[config.mk]
export PLATFORM = asap7
export DESIGN_NAME = crt_sync_measure
export DESIGN_NICKNAME = d
export VERILOG_FILES = /design/src/rtl/crt_sync_measure.sv
export SDC_FILE = /design/constraint.sdc
export NUM_CORES = 1
export LEC_CHECK = 0
export ABC_CLOCK_PERIOD_IN_PS = 820
export BUFFER_PORTS_ARGS = -buffer_cell BUFx2_ASAP7_75t_R
export CORE_MARGIN = 1.2
export CORE_UTILIZATION = 62
export CORNER = TC
export DETAILED_ROUTE_END_ITERATION = 16
export PLACE_DENSITY = 0.82
export SLEW_MARGIN = 20
export SYNTH_ARGS = -nofsm -noshare
export SYNTH_HDL_FRONTEND = slang
export SYNTH_SLANG_ARGS = --single-unit
export TNS_END_PERCENT = 50
[constraint.sdc]
# times in ps, capacitances in fF
create_clock -name clk -period 820 [get_ports clk]
set_input_delay 82 -clock clk [delete_from_list [all_inputs] [get_ports clk]]
set_output_delay 82 -clock clk [all_outputs]
set_load 0.5 [all_outputs]
[src/rtl/crt_sync_measure.sv]
// crt_sync_measure: measures external hsync/vsync timing and publishes
// one result set (period/width/polarity, lines, valid, lock) per frame.
// Ports: clk, reset (sync, high), extsyncon (enable, low = clear),
//   hsync, vsync (async) in; h_period, h_width, h_pol, v_lines, v_width,
//   v_pol, valid, lock, lost, frame_stb out.
module crt_sync_measure #(
  parameter int HCNT_W      = 12,
  parameter int VCNT_W      = 10,
  parameter int HTOL        = 2,
  parameter int LOCK_FRAMES = 3
) (
  input  logic              clk,
  input  logic              reset,
  input  logic              extsyncon,
  input  logic              hsync,
  input  logic              vsync,
  output logic [HCNT_W-1:0] h_period,
  output logic [HCNT_W-1:0] h_width,
  output logic              h_pol,
  output logic [VCNT_W-1:0] v_lines,
  output logic [VCNT_W-1:0] v_width,
  output logic              v_pol,
  output logic              valid,
  output logic              lock,
  output logic              lost,
  output logic              frame_stb
);

  localparam logic [HCNT_W-1:0] HMAX   = '1;
  localparam logic [VCNT_W-1:0] VMAX   = '1;
  localparam logic [HCNT_W-1:0] HONE   = HCNT_W'(1);
  localparam logic [VCNT_W-1:0] VONE   = VCNT_W'(1);
  localparam logic [HCNT_W-1:0] HTOL_V = HCNT_W'(HTOL);
  localparam logic [3:0]        LOCK_N = 4'(LOCK_FRAMES);

  logic clr;
  assign clr = reset | ~extsyncon;

  logic hs_s1_q, hs_s2_q, hs_s3_q, hs_s1_d, hs_s2_d, hs_s3_d;
  logic vs_s1_q, vs_s2_q, vs_s3_q, vs_s1_d, vs_s2_d, vs_s3_d;
  logic hrise_q, hrise_d, vrise_q, vrise_d;
  logic [1:0] fill_q, fill_d;

  logic [HCNT_W-1:0] hh_cnt_q, hh_cnt_d, hl_cnt_q, hl_cnt_d;
  logic [HCNT_W-1:0] lh_q, lh_d, ll_q, ll_d;
  logic [VCNT_W-1:0] vh_cnt_q, vh_cnt_d, vl_cnt_q, vl_cnt_d;
  logic [1:0]        hseen_q, hseen_d;
  logic              vseen_q, vseen_d;
  logic              frame_sat_q, frame_sat_d;

  logic [HCNT_W-1:0] h_period_q, h_period_d, h_width_q, h_width_d;
  logic [VCNT_W-1:0] v_lines_q, v_lines_d, v_width_q, v_width_d;
  logic              h_pol_q, h_pol_d, v_pol_q, v_pol_d;
  logic              valid_q, valid_d, lock_q, lock_d;
  logic              lost_q, lost_d, frame_stb_q, frame_stb_d;
  logic [3:0]        match_cnt_q, match_cnt_d;

  logic [HCNT_W:0]   hsum;
  logic [VCNT_W:0]   vsum;
  logic [HCNT_W-1:0] cap_lh, cap_ll, pub_hp, hdiff;
  logic [VCNT_W-1:0] pub_vl;
  logic              pub_valid, match, sat_now;

  always_comb begin
    hs_s1_d     = hsync;
    hs_s2_d     = hs_s1_q;
    hs_s3_d     = hs_s2_q;
    vs_s1_d     = vsync;
    vs_s2_d     = vs_s1_q;
    vs_s3_d     = vs_s2_q;
    fill_d      = (fill_q == 2'd3) ? fill_q : fill_q + 2'd1;
    // Cleared synchroniser flops would fake a rise on a high input;
    // edges count only once the third flop holds a real sample.
    hrise_d     = (fill_q == 2'd3) & hs_s2_q & ~hs_s3_q;
    vrise_d     = (fill_q == 2'd3) & vs_s2_q & ~vs_s3_q;

    hh_cnt_d    = hh_cnt_q;
    hl_cnt_d    = hl_cnt_q;
    lh_d        = lh_q;
    ll_d        = ll_q;
    vh_cnt_d    = vh_cnt_q;
    vl_cnt_d    = vl_cnt_q;
    hseen_d     = hseen_q;
    vseen_d     = vseen_q;
    h_period_d  = h_period_q;
    h_width_d   = h_width_q;
    h_pol_d     = h_pol_q;
    v_lines_d   = v_lines_q;
    v_width_d   = v_width_q;
    v_pol_d     = v_pol_q;
    valid_d     = valid_q;
    lock_d      = lock_q;
    lost_d      = lost_q;
    match_cnt_d = match_cnt_q;
    frame_stb_d = vrise_q;

    // The rise cycle is itself a high clock, so hh restarts at 1.
    if (hrise_q) begin
      lh_d     = hh_cnt_q;
      ll_d     = hl_cnt_q;
      hh_cnt_d = HONE;
      hl_cnt_d = '0;
      if (hseen_q != 2'd2) hseen_d = hseen_q + 2'd1;
    end else if (hs_s3_q) begin
      if (hh_cnt_q != HMAX) hh_cnt_d = hh_cnt_q + HONE;
    end else begin
      if (hl_cnt_q != HMAX) hl_cnt_d = hl_cnt_q + HONE;
    end

    // A coincident hsync rise belongs to the new frame.
    if (vrise_q) begin
      vh_cnt_d = VCNT_W'(hrise_q);
      vl_cnt_d = '0;
      vseen_d  = 1'b1;
    end else if (hrise_q) begin
      if (vs_s3_q) begin
        if (vh_cnt_q != VMAX) vh_cnt_d = vh_cnt_q + VONE;
      end else begin
        if (vl_cnt_q != VMAX) vl_cnt_d = vl_cnt_q + VONE;
      end
    end

    // Same-cycle horizontal capture is part of this publication.
    cap_lh = hrise_q ? hh_cnt_q : lh_q;
    cap_ll = hrise_q ? hl_cnt_q : ll_q;
    hsum   = {1'b0, cap_lh} + {1'b0, cap_ll};
    pub_hp = hsum[HCNT_W] ? HMAX : hsum[HCNT_W-1:0];
    vsum   = {1'b0, vh_cnt_q} + {1'b0, vl_cnt_q};
    pub_vl = vsum[VCNT_W] ? VMAX : vsum[VCNT_W-1:0];
    hdiff  = (pub_hp >= h_period_q) ? pub_hp - h_period_q
                                    : h_period_q - pub_hp;

    sat_now = (hh_cnt_q == HMAX) | (hl_cnt_q == HMAX) |
              (vh_cnt_q == VMAX) | (vl_cnt_q == VMAX);
    frame_sat_d = frame_sat_q | sat_now;

    pub_valid = (hseen_q == 2'd2) & vseen_q & ~frame_sat_d;
    match     = pub_valid & valid_q & (hdiff <= HTOL_V) &
                (pub_vl == v_lines_q);

    if (sat_now) begin
      lost_d      = 1'b1;
      valid_d     = 1'b0;
      lock_d      = 1'b0;
      match_cnt_d = '0;
    end

    if (vrise_q) begin
      h_period_d  = pub_hp;
      h_width_d   = (cap_lh <= cap_ll) ? cap_lh : cap_ll;
      h_pol_d     = (cap_lh <= cap_ll);
      v_lines_d   = pub_vl;
      v_width_d   = (vh_cnt_q < vl_cnt_q) ? vh_cnt_q : vl_cnt_q;
      v_pol_d     = (vh_cnt_q < vl_cnt_q);
      valid_d     = pub_valid;
      lost_d      = frame_sat_d;
      frame_sat_d = 1'b0;
      if (!match)
        match_cnt_d = '0;
      else if (match_cnt_q != LOCK_N)
        match_cnt_d = match_cnt_q + 4'd1;
      else
        match_cnt_d = match_cnt_q;
      lock_d = (match_cnt_d == LOCK_N);
    end
  end

  always_ff @(posedge clk) begin
    if (clr) begin
      hs_s1_q     <= 1'b0;
      hs_s2_q     <= 1'b0;
      hs_s3_q     <= 1'b0;
      vs_s1_q     <= 1'b0;
      vs_s2_q     <= 1'b0;
      vs_s3_q     <= 1'b0;
      hrise_q     <= 1'b0;
      vrise_q     <= 1'b0;
      fill_q      <= '0;
      hh_cnt_q    <= '0;
      hl_cnt_q    <= '0;
      lh_q        <= '0;
      ll_q        <= '0;
      vh_cnt_q    <= '0;
      vl_cnt_q    <= '0;
      hseen_q     <= '0;
      vseen_q     <= 1'b0;
      frame_sat_q <= 1'b0;
      h_period_q  <= '0;
      h_width_q   <= '0;
      h_pol_q     <= 1'b0;
      v_lines_q   <= '0;
      v_width_q   <= '0;
      v_pol_q     <= 1'b0;
      valid_q     <= 1'b0;
      lock_q      <= 1'b0;
      lost_q      <= 1'b0;
      match_cnt_q <= '0;
      frame_stb_q <= 1'b0;
    end else begin
      hs_s1_q     <= hs_s1_d;
      hs_s2_q     <= hs_s2_d;
      hs_s3_q     <= hs_s3_d;
      vs_s1_q     <= vs_s1_d;
      vs_s2_q     <= vs_s2_d;
      vs_s3_q     <= vs_s3_d;
      hrise_q     <= hrise_d;
      vrise_q     <= vrise_d;
      fill_q      <= fill_d;
      hh_cnt_q    <= hh_cnt_d;
      hl_cnt_q    <= hl_cnt_d;
      lh_q        <= lh_d;
      ll_q        <= ll_d;
      vh_cnt_q    <= vh_cnt_d;
      vl_cnt_q    <= vl_cnt_d;
      hseen_q     <= hseen_d;
      vseen_q     <= vseen_d;
      frame_sat_q <= frame_sat_d;
      h_period_q  <= h_period_d;
      h_width_q   <= h_width_d;
      h_pol_q     <= h_pol_d;
      v_lines_q   <= v_lines_d;
      v_width_q   <= v_width_d;
      v_pol_q     <= v_pol_d;
      valid_q     <= valid_d;
      lock_q      <= lock_d;
      lost_q      <= lost_d;
      match_cnt_q <= match_cnt_d;
      frame_stb_q <= frame_stb_d;
    end
  end

  assign h_period  = h_period_q;
  assign h_width   = h_width_q;
  assign h_pol     = h_pol_q;
  assign v_lines   = v_lines_q;
  assign v_width   = v_width_q;
  assign v_pol     = v_pol_q;
  assign valid     = valid_q;
  assign lock      = lock_q;
  assign lost      = lost_q;
  assign frame_stb = frame_stb_q;

endmodule

==> metrics.md, run 1 <==
| Metric | Value |
|---|---|
| Status | complete, no violations |
| Max-slew violation count | 0 |
| HPWL Detailed | 2.30 mm |
| Wire per inst | about 2.3 um |
| Post-DP Area | ~150 sq um |
| ANT cells | 0 |
| Post-CTS setup buffer count | 0 |
| Routability cong. | 0.608 |
| Pwr/cell area | roughly 2800 nW/um^2 |
| Clock Tree Buf Depth | 2 |
| Crit end category | flip-flop |
| Die width | ~18 um |
| Rel. slew slack | between 30% and 40% |
| Vias in the first global route | slightly below 10000 |
| Worst-margin pin slew | ~210 ps |
| Flops & latches, synth | 136 |
| Clock latency on the worst-skew pair | 88 ps |
| Mapped Cells | about 1200 |
| Pre-CTS setup slack | just over 40 ps |
| Area Growth Syn to Fin | 6.84% |
| Htree depth | 4 |
| Synth Flop Type | DFFHQNx1 |
| IO buf count | 54 |
| Pleak | around 0.17 uW |
| Via density | 8.24 |
| FMAX | ~1.3 GHz |
| Die Area | roughly 310 sq um |
| Share of layout cells above drive strength 1 | between 30% and 40% |
| CTS clock-pin slew for the worst setup and hold paths | between 15 and 20 ps |
| Final Hold Vio Count | 0 |
| Post-Route Skew | 8.85 ps |
| Final antenna-violating net count | 0 |
| Tot Pwr | 427 uW |
| Data arrival, critical path | approximately 850 ps |
| Fraction of registers with async set/reset | 0% |
| Seq/Total Area, Yosys | ~27% |
| Worst path cell trace | INVx1 > FAx1 > INVx1 > FAx1 > MAJx2 > MAJx2 > MAJx2 > MAJx2 > INVx1 > FAx1 > INVx1 > FAx1 > AND3x1 > AO21x1 > XNOR2x2 > AOI21x1 > OA211x2 > AND4x1 > AND3x1 > AND5x1 > OA21x2 > AND5x1 > AND5x1 > OA21x2 |
| Endpoints failing setup | 0 |
| Syn_area_per_cell | ~0.12 sq um |
| Final Critical Period | 785 ps |
| Largest net degree at the start of global routing | 43 |
| R2R setup slack | between 30 and 40 ps |
| Hold Crit Class | in -> reg |
| I/O pin count | 55 |
| Die height | between 15 and 20 um |
| Core box area | 225 sq um |
| Iter 0 DRT Violations | approximately 280 |
| Cell variety after synth | 50 |
| Pre-antenna DRT Iters | 4 |
| Remaining DRCs | 0 |
| # hold bufs at CTS | 0 |
| Clock sinks | 136 |
| Crit Path Class | reg -> reg |
| CP max FO | 7 |
| Initial core utilization | around 64% |
| Cts bufs inserted | 17 |
| CP max-delay cell | DFFHQNx1 |
| First-pass GRT wire length | around 4.8 mm |
| CP required | between 800 and 900 ps |
| Setup tns final | 0 ps |
| Post-Synthesis Cell Area | 144 sq um |
| Syn nets | between 1000 and 1500 |
| Final Cell Area | ~150 sq um |
| VDD IR max | approximately 1.7 mV |
| GRT Residual Overflow | 0 |
| Crit share post-route | between 90 and 100% |
| DRT Wirelength | slightly above 3 mm |
| Root buf cell | BUFx4 |
| Vias | between 10000 and 15000 |
| Max Cap Viol | 0 |
| RSZ-0062 raised after global routing | false |
| NumNets Final | ~1200 |
| Post-CTS sizing | 0 |
| Finished Core Util | around two thirds |
| Synth Warn # | 1 |
| Row count | 55 |
| Setup WS post-layout | approximately 35 ps |
| CTS tree | built |
| GRT Overall Usage | approximately an eighth |
| Startpoint Class | flip-flop |
| Max stage delay on crit path | roughly 74 ps |
final cells by class:
class                           instances  area, sq um
Inverter                              110         4.88
Sequential cell                       136         39.7
Timing Repair Buffer                   66         5.04
Fill cell                            1171         71.2
Clock buffer                           19         4.24
Multi-Input combinational cell        860         94.1
Tap cell                              110         3.21
Clock inverter                         13         3.03
cells in the final DEF, fill, tap and decap left out, drive strengths merged, types with 2 or more instances in the layout:
cell type,Yosys,layout
DFFHQN,136,136
AO31,5,5
OA211,26,26
NOR3,3,3
AND2,90,90
BUF,64,85
AO221,19,19
AO211,5,5
AO22,22,22
NAND2,114,114
AND5,10,10
OA33,2,2
AOI21,33,33
NAND3,8,8
AO21,67,67
OR3,51,51
AOI221,3,3
OA21,34,34
CKINVDC,0,7
AO32,18,18
OAI22,11,11
OA31,7,7
AOI211,5,5
MAJ,38,38
FA,6,6
OAI21,16,16
XOR2,14,14
OR4,17,17
OR2,39,39
NOR2,45,45
XNOR2,45,45
AND3,71,71
AND4,19,19
INV,110,116
OR5,5,5
AOI22,8,8
OA22,3,3
synthesized netlist by cell type (6+ instances only):
master	count	share of area [%]
XNOR2x2	44	4.9
BUFx3	8	0.48
AO221x1	19	1.9
OA31x2	7	1.1
NAND2x1	113	6.9
OR4x1	16	1.1
AO21x1	63	3.8
OR3x1	51	3.1
OA211x2	26	2.1
OAI22x1	11	1.1
OAI21x1	16	1.3
OR2x2	39	2.4
NAND3x1	8	0.89
AOI21x1	33	2.7
DFFHQNx1	136	27
OA21x2	34	2.4
AO22x1	21	1.9
AND5x1	9	0.73
BUFx6f	7	0.71
BUFx2	47	2.4
INVx1	109	3.3
MAJx2	38	3.5
AND3x1	69	4.2
FAx1	6	0.85
AO32x1	18	1.5
AOI22x1	8	0.81
NOR2x1	45	2.7
XOR2x2	14	1.6
AND4x1	19	1.3
AND2x2	89	5.4
registers in the layout, summed over array words and instances (netlist names), 2 cells and up:
register     cells
hh_cnt_q        12
vh_cnt_q        10
hl_cnt_q        12
hseen_q          2
ll_q            12
fill_q           2
v_width         10
lh_q            12
v_lines         10
h_period        12
match_cnt_q      4
vl_cnt_q        10
h_width         12
per-layer routing:
layer / GRT usage [%] / wire length [um] / vias up
M2: 28.7 / 1140 / 5906
M6: 0 / 0 / 0
M3: 24.3 / 1500 / 722
M4: 2.58 / 336 / 73
M5: 1.64 / 44 / 0
M7: 0 / 0 / -
M1: - / - / 4129
critical path: cells and delay by family, from the launching register on:
family | cells | cell delay [ps]
buf+inv | 4 | 78
compound gates | 5 | 108
simple gates | 6 | 230
fa+ha+maj | 8 | 236
flops | 1 | 74
xor+xnor | 1 | 39
path summary, 6_finish.rpt:
check / startpoint / endpoint / cells past startpoint
worst max-delay path: vh_cnt_q[1]$_SDFFE_PP0P_ / match_cnt_q[1]$_SDFFE_PP0P_ / 24
worst max register to register: vh_cnt_q[1]$_SDFFE_PP0P_ / match_cnt_q[1]$_SDFFE_PP0P_ / 24
worst min-delay path: hsync / hs_s1_q$_SDFF_PP0_ / 2
worst min register to register: vs_s2_q$_SDFF_PP0_ / vs_s3_q$_SDFF_PP0_ / 1
cell families after synthesis:
family                     count (synthesis)  synth area share, %
buffers and inverters                    174                 7.32
xor gates and xnor gates                  59                 6.57
and+or+nand+nor                          472                 30.1
AOI/OAI and AO/OA                        285                 24.2
adders and majority gates                 44                 4.30
DFF                                      136                 27.5
power by group:
| part | total, uW | switching, uW | leakage, uW | internal, uW |
|---|---|---|---|---|
| sequential | 197 | 0.485 | 0.0298 | 197 |
| clock | 224 | 102 | 0.00863 | 122 |
| combinational | 5.97 | 4.49 | 0.130 | 1.34 |
| total | 427 | 107 | 0.168 | 320 |
stage by stage:
step           instances  hold WS, ps
2_1_floorplan       1170         48.9
3_3_place_gp        1282         49.0
3_5_place_dp        1282         50.7
4_1_cts             1314         10.2
5_1_grt             1314         6.13
6_report            1314         9.87
(Power assumes the default switching activity.)
==> run 2, diff against run 1 <==
ABC_CLOCK_PERIOD_IN_PS = 960   (was 820)
CORE_UTILIZATION = 65   (was 62)
PLACE_DENSITY = 0.86   (was 0.82)
clock period = 960 ps   (was 820 ps; I/O delays follow)
==> run 2 against run 1 <==
Compared with the run above: sequential share of layout area up 0.20 points; critical endpoint is now lock$_SDFFE_PP0P_; global-route usage rose by 0.32 points; sequential power down 14%; clock-buffer cell count increased by 1; cell area is 0.78% lower.
==> metrics.md, run 2 (synthesized netlist as in run 1, its figures left out) <==
| Metric | Value |
|---|---|
| Clock power frac | 51.8% (-0.6 points) |
| Post-CTS sizing | 0 (unchanged) |
| Crit end category | flip-flop |
| R2R setup slack | 84 ps (+48 ps) |
| Clock latency on the worst-skew pair | 86 ps (-2 ps) |
| Filler-free cell count of the finished design | 1305 (-0.68%) |
| Root buf cell | BUFx4 |
| FMAX | 1.14 GHz (-10%) |
| Vias in the first global route | 9470 (-2.3%) |
| Startpoint Class | flip-flop |
| Clock Tree Buf Depth | 2 (unchanged) |
| First-pass GRT wire length | 4.76 mm (-0.31%) |
| Clock sinks | 136 (unchanged) |
| Hold Crit Class | in -> reg |
| Inst Count DP | 1273 (-0.70%) |
| Routability cong. | 0.600 (-1.3%) |
| Sw Share | 24.2% (-0.85 points) |
| Cell-internal power | 273 uW (-15%) |
| Final antenna-violating net count | 0 (unchanged) |
| Status | complete, no violations |
| CTS clock-pin slew for the worst setup and hold paths | 18 ps (-2 ps) |
| Worst-margin pin slew | 210 ps (-4.97 ps) |
| Setup tns final | 0 ps (unchanged) |
| CP max-delay cell | DFFHQNx2 |
| DRT Wirelength | 3.05 mm (+0.69%) |
| Pre-CTS setup slack | 97.2 ps (+56.4 ps) |
| Max Cap Viol | 0 (unchanged) |
| Pre-antenna DRT Iters | 4 (unchanged) |
| Area Growth Syn to Fin | 6.01% |
| Largest net degree at the start of global routing | 47 (+9.3%) |
| Row count | 54 (-1.8%) |
| Endpoints failing setup | 0 (unchanged) |
| Register share of total power | 46.8% (+0.6 points) |
| Sw Pwr | 87.1 uW (-19%) |
| RSZ-0062 raised after global routing | false |
| Post-DP Area | 146 sq um (-0.50%) |
| # hold bufs at CTS | 0 (unchanged) |
| Wire per inst | 2.33 um (+1.4%) |
| Die Area | 299 sq um (-4.0%) |
| Max stage delay on crit path | 116 ps (+42 ps) |
| Remaining DRCs | 0 (unchanged) |
| Commonest non-fill, non-tap cell in the layout | DFFHQNx1 |
| Vias | 10873 (+0.40%) |
| Post-Route Skew | 7.54 ps (-1.31 ps) |
| Pwr/cell area | 2360 nW/um^2 (-15%) |
| Iter 0 DRT Violations | 289 (+2.8%) |
| ANT cells | 0 (unchanged) |
| Final Hold Vio Count | 0 (unchanged) |
| GRT Residual Overflow | 0 (unchanged) |
| Crit share post-route | 91.3% (-4.4 points) |
| Post-CTS setup buffer count | 0 (unchanged) |
| Via density | 8.33 (+1.1%) |
| HPWL Detailed | 2.28 mm (-0.86%) |
| Final Cell Area | 153 sq um (-0.78%) |
| Core box area | 217 sq um (-3.9%) |
| IO buf count | 54 (unchanged) |
| CP required | 1030 ps (+140 ps) |
| Commonest cells after routing, fill and taps aside | 135 x DFFHQNx1, 113 x NAND2x1, 109 x INVx1 |
| Htree depth | 4 (unchanged) |
| Pleak | 0.167 uW (-1.1%) |
| I/O pin count | 55 (unchanged) |
| GRT Overall Usage | 12.1% (+0.32 points) |
| Worst path cell trace | INVx6 > AOI21x1 > INVx1 > FAx1 > AO221x1 > AND4x1 > OAI21x1 > NAND2x2 > AOI21x1 > XNOR2x2 > AND3x4 > AO21x2 > AO33x2 > XNOR2x2 > AND5x1 > AND5x1 > OA21x2 |
| CP max FO | 43 (+36) |
| Die width | 17.3 um (-2.0%) |
| Initial core utilization | 66.6% (+2.6 points) |
| Final Critical Period | 876 ps (+91.6 ps) |
| Combinational Power Share | 1.4% (about the same) |
| Data arrival, critical path | 947 ps (+92 ps) |
| NumNets Final | 1195 (-0.58%) |
| CTS tree | built |
| Die height | 17.3 um (-2.0%) |
| Setup WS post-layout | 83.5 ps (+48.4 ps) |
| Cts bufs inserted | 17 (unchanged) |
| VDD IR max | 1.27 mV (-24%) |
| Share of layout cells above drive strength 1 | 34.3% (-0.38 points) |
| Rel. slew slack | 34.5% (+1.6 points) |
| Max-slew violation count | 0 (unchanged) |
| Crit Path Class | reg -> reg |
[run 2: cell type report]
type / instances / area (sq um)
timing repair buffer: 59 / 4.37
clock inverter: 12 / 2.49
clock buffer: 20 / 4.32
inverter: 110 / 4.88
sequential: 136 / 39.7
tap: 108 / 3.15
multi-input combinational: 860 / 94.1
fill: 1091 / 63.5
[run 2: per-layer routing]
metal  routed length, um  vias up  GRT usage, %
M1                     -     4117             -
M2                  1120     5903          29.4
M3                  1530      772          24.9
M4                   341       79          2.04
M5                    58        2          2.30
M6                     0        0             0
M7                     0        -             0
[run 2: worst max-delay path: cells and delay by family, from the launching register on]
family / cells / cell delay (ps)
compound gates: 7 / 279
xor+xnor: 2 / 68
fa+ha+maj: 1 / 46
buf+inv: 2 / 91
flops: 1 / 116
simple gates: 5 / 247
[run 2: power groups by stage]
stage                     logic [uW]  registers [uW]  clock network [uW]
after floorplan                 4.45             175                   0
after global placement          4.98             175                   0
after detailed placement        5.03             175                   0
after CTS                       5.01             169                 187
after global routing            5.31             168                 192
final                           5.06             169                 187
[run 2: final timing paths]
kind	start	endpoint	cells after the start
max	hrise_q$_SDFF_PP0_	lock$_SDFFE_PP0P_	17
min	hsync	hs_s1_q$_SDFF_PP0_	2
max reg2reg	hrise_q$_SDFF_PP0_	lock$_SDFFE_PP0P_	17
min reg2reg	hs_s1_q$_SDFF_PP0_	hs_s2_q$_SDFF_PP0_	1
[run 2: metrics by stage]
stage / total power [uW] / util, % / hold WS, ps
3_5_place_dp: 180 / 67.5 / 49.7
5_1_grt: 366 / 70.7 / 22.7
6_report: 360 / 70.7 / 25.9
4_1_cts: 361 / 70.7 / 24.6
2_1_floorplan: 179 / - / 48.9
3_3_place_gp: 180 / 67.5 / 49.1
==> run 3, diff against run 2 <==
--- a/config.mk
+++ b/config.mk
@@ -13,4 +13,5 @@
 export DETAILED_ROUTE_END_ITERATION = 16
 export PLACE_DENSITY = 0.86
+export RECOVER_POWER = 100
 export SLEW_MARGIN = 20
 export SYNTH_ARGS = -nofsm -noshare
==> constraint.sdc (replaced) <==
# times in ps, capacitances in fF
create_clock -name clk -period 960 [get_ports clk]
set_input_delay 0 -clock clk [delete_from_list [all_inputs] [get_ports clk]]
set_output_delay 0 -clock clk [all_outputs]
set_load 0.5 [all_outputs]
==> run 3 against run 2 <==
Compared with the run above: maximum frequency down 4.5%; clock-buffer cell count unchanged; sequential share of layout area down 0.20 points; critical endpoint unchanged.
==> metrics.md, run 3 (synthesized netlist as in run 1, its figures left out) <==
| Metric | Value |
|---|---|
| Vias in the first global route | 9577 (+1.1%) |
| Commonest non-fill, non-tap cell in the layout | DFFHQNx1 |
| Capturing point of the worst reg2reg path | lock$_SDFFE_PP0P_ |
| Htree depth | 4 (unchanged) |
| Final antenna-violating net count | 0 (unchanged) |
| Cts bufs inserted | 17 (unchanged) |
| Startpoint Class | flip-flop |
| RSZ-0062 raised after global routing | false |
| First-pass GRT wire length | 4.82 mm (+1.3%) |
| CTS tree | built |
| Data arrival, critical path | 989 ps (+42 ps) |
| Die height | 17.3 um (unchanged) |
| Routed wl M4 | 359 um (+5.3%) |
| NumNets Final | 1213 (+1.5%) |
| Remaining DRCs | 0 (unchanged) |
| Area Growth Syn to Fin | 6.84% |
| Clock sinks | 136 (unchanged) |
| Filler-free cell count of the finished design | 1323 (+1.4%) |
| Inst Count DP | 1273 (unchanged) |
| Pleak | 0.167 uW (+0.57%) |
| WHS Path Cells | 6 (+4) |
| FMAX | 1.09 GHz (-4.5%) |
| GRT Overall Usage | 12.3% (+0.18 points) |
| Endpoints failing setup | 0 (unchanged) |
| Hold WS | 10.1 ps (-15.8 ps) |
| Clock Tree Buf Depth | 2 (unchanged) |
| Worst R2R Path Depth | 16 (-1) |
| DRT Wirelength | 3.08 mm (+1.2%) |
| GRT Residual Overflow | 0 (unchanged) |
| Share of layout cells above drive strength 1 | 34.9% (+0.56 points) |
| Hold Crit Class | in -> reg |
| Commonest cells after routing, fill and taps aside | 135 x DFFHQNx1, 113 x NAND2x1, 109 x INVx1 |
| M3 wire len | 1.56 mm (+1.9%) |
| Post-DP Area | 146 sq um (unchanged) |
| Pre-antenna DRT Iters | 6 (+2) |
| Crit end category | flip-flop |
| Root buf cell | BUFx4 |
| Routability cong. | 0.600 (unchanged) |
| Die Area | 299 sq um (unchanged) |
| ANT cells | 0 (unchanged) |
| Finished Core Util | 71.2% (+0.55 points) |
| Core box area | 217 sq um (unchanged) |
| CP max FO | 46 (+7.0%) |
| Reg-to-reg startpoint | hrise_q$_SDFF_PP0_ |
| Post-Route Skew | 7.57 ps (+0.0318 ps) |
| CP required | 1031 ps (about the same) |
| Final Hold Vio Count | 0 (unchanged) |
| Status | complete, no violations |
| Hold path endpoint | vs_s1_q$_SDFF_PP0_ |
| Die width | 17.3 um (unchanged) |
| Max-slew violation count | 0 (unchanged) |
| Largest net degree at the start of global routing | 47 (unchanged) |
| I/O pin count | 55 (unchanged) |
| Max Cap Viol | 0 (unchanged) |
| M2 WL | 1.11 mm (-1.2%) |
| Iter 0 DRT Violations | 303 (+4.8%) |
| Row count | 54 (unchanged) |
| HPWL Detailed | 2.28 mm (unchanged) |
| Fill count | 1078 (-1.2%) |
| Via density | 8.22 (-1.3%) |
| Wire per inst | 2.33 um (-0.20%) |
| Initial core utilization | 66.6% (unchanged) |
| Vias | 10880 (+0.064%) |
| Rel. slew slack | 33.8% (-0.72 points) |
| Crit share post-route | 95.6% (+4.3 points) |
| Final Cell Area | 154 sq um (+0.78%) |
| Setup tns final | 0 ps (unchanged) |
| CTS clock-pin slew for the worst setup and hold paths | 18 ps (about the same) |
| Crit Path Class | reg -> reg |
| IO buf count | 54 (unchanged) |
| Clock latency on the worst-skew pair | 87 ps (about the same) |
| Pwr/cell area | 2350 nW/um^2 (-0.46%) |
| Final Critical Period | 918 ps (+41.6 ps) |
| Hold Path Origin | extsyncon |
| Worst-margin pin slew | 212 ps (+2.31 ps) |
| VDD IR max | 1.26 mV (-0.82%) |
| R2R setup slack | 42 ps (-42 ps) |
==> run 3: critical path, stage by stage (launching register included) <==
cell and delay, ps:
DFFHQNx2 115, BUFx2 105, AND2x2 40, AO21x1 47, AOI221x1 29, OR4x1 50, AND2x2 48, OR4x1 69
XNOR2x1 42, AND3x1 30, AO21x1 33, AO21x1 58, AO33x2 55, XNOR2x2 29, AND5x1 50, AND5x1 46
OA21x2 22
==> run 3: what timing repair did <==
item | in CTS | in global routing
hold buffers | 18 | 0
setup buffers | 0 | 0
resized for setup | 0 | 0
hold endpoints to repair | 24 | 0
==> run 3: cell type report <==
cell class                 count  area (sq um)  area share, %
clock buffer                  20          4.32           2.80
sequential                   136          39.7           25.7
multi-input combinational    860          94.0           61.0
timing repair buffer          77          5.64           3.66
tap                          108          3.15           2.04
clock inverter                12          2.49           1.62
inverter                     110          4.88           3.17
==> run 3: how the worst max path moves through the flow <==
stage | slack (ps) | to | depth (start not counted) | startpoint
after floorplan | 217 | lock$_SDFFE_PP0P_ | 25 | vh_cnt_q[0]$_SDFFE_PP0P_
after global placement | 114 | lock$_SDFFE_PP0P_ | 17 | hrise_q$_SDFF_PP0_
after detailed placement | 97 | lock$_SDFFE_PP0P_ | 17 | hrise_q$_SDFF_PP0_
after CTS | 98 | lock$_SDFFE_PP0P_ | 17 | hrise_q$_SDFF_PP0_
after global routing | 30 | match_cnt_q[1]$_SDFFE_PP0P_ | 17 | hrise_q$_SDFF_PP0_
final | 42 | lock$_SDFFE_PP0P_ | 16 | hrise_q$_SDFF_PP0_
==> run 3: report_power, final <==
group	switching [uW]	internal, uW	total, uW
registers	0.410	168	169
clock network	82.9	104	187
logic	4.15	1.97	6.25
==> run 3: metal layers <==
metal,up-vias,GRT usage (%)
M1,4153,-
M2,5869,29.6
M3,767,25.6
M4,89,2.01
M5,2,2.30
M6,0,0
M7,-,0
==> run 3: metrics by stage <==
step,setup slack (ps),power [uW]
floorplan,217,179
global placement,114,180
detailed placement,97.2,180
CTS,97.8,362
global route,29.7,367
finish,42.0,362
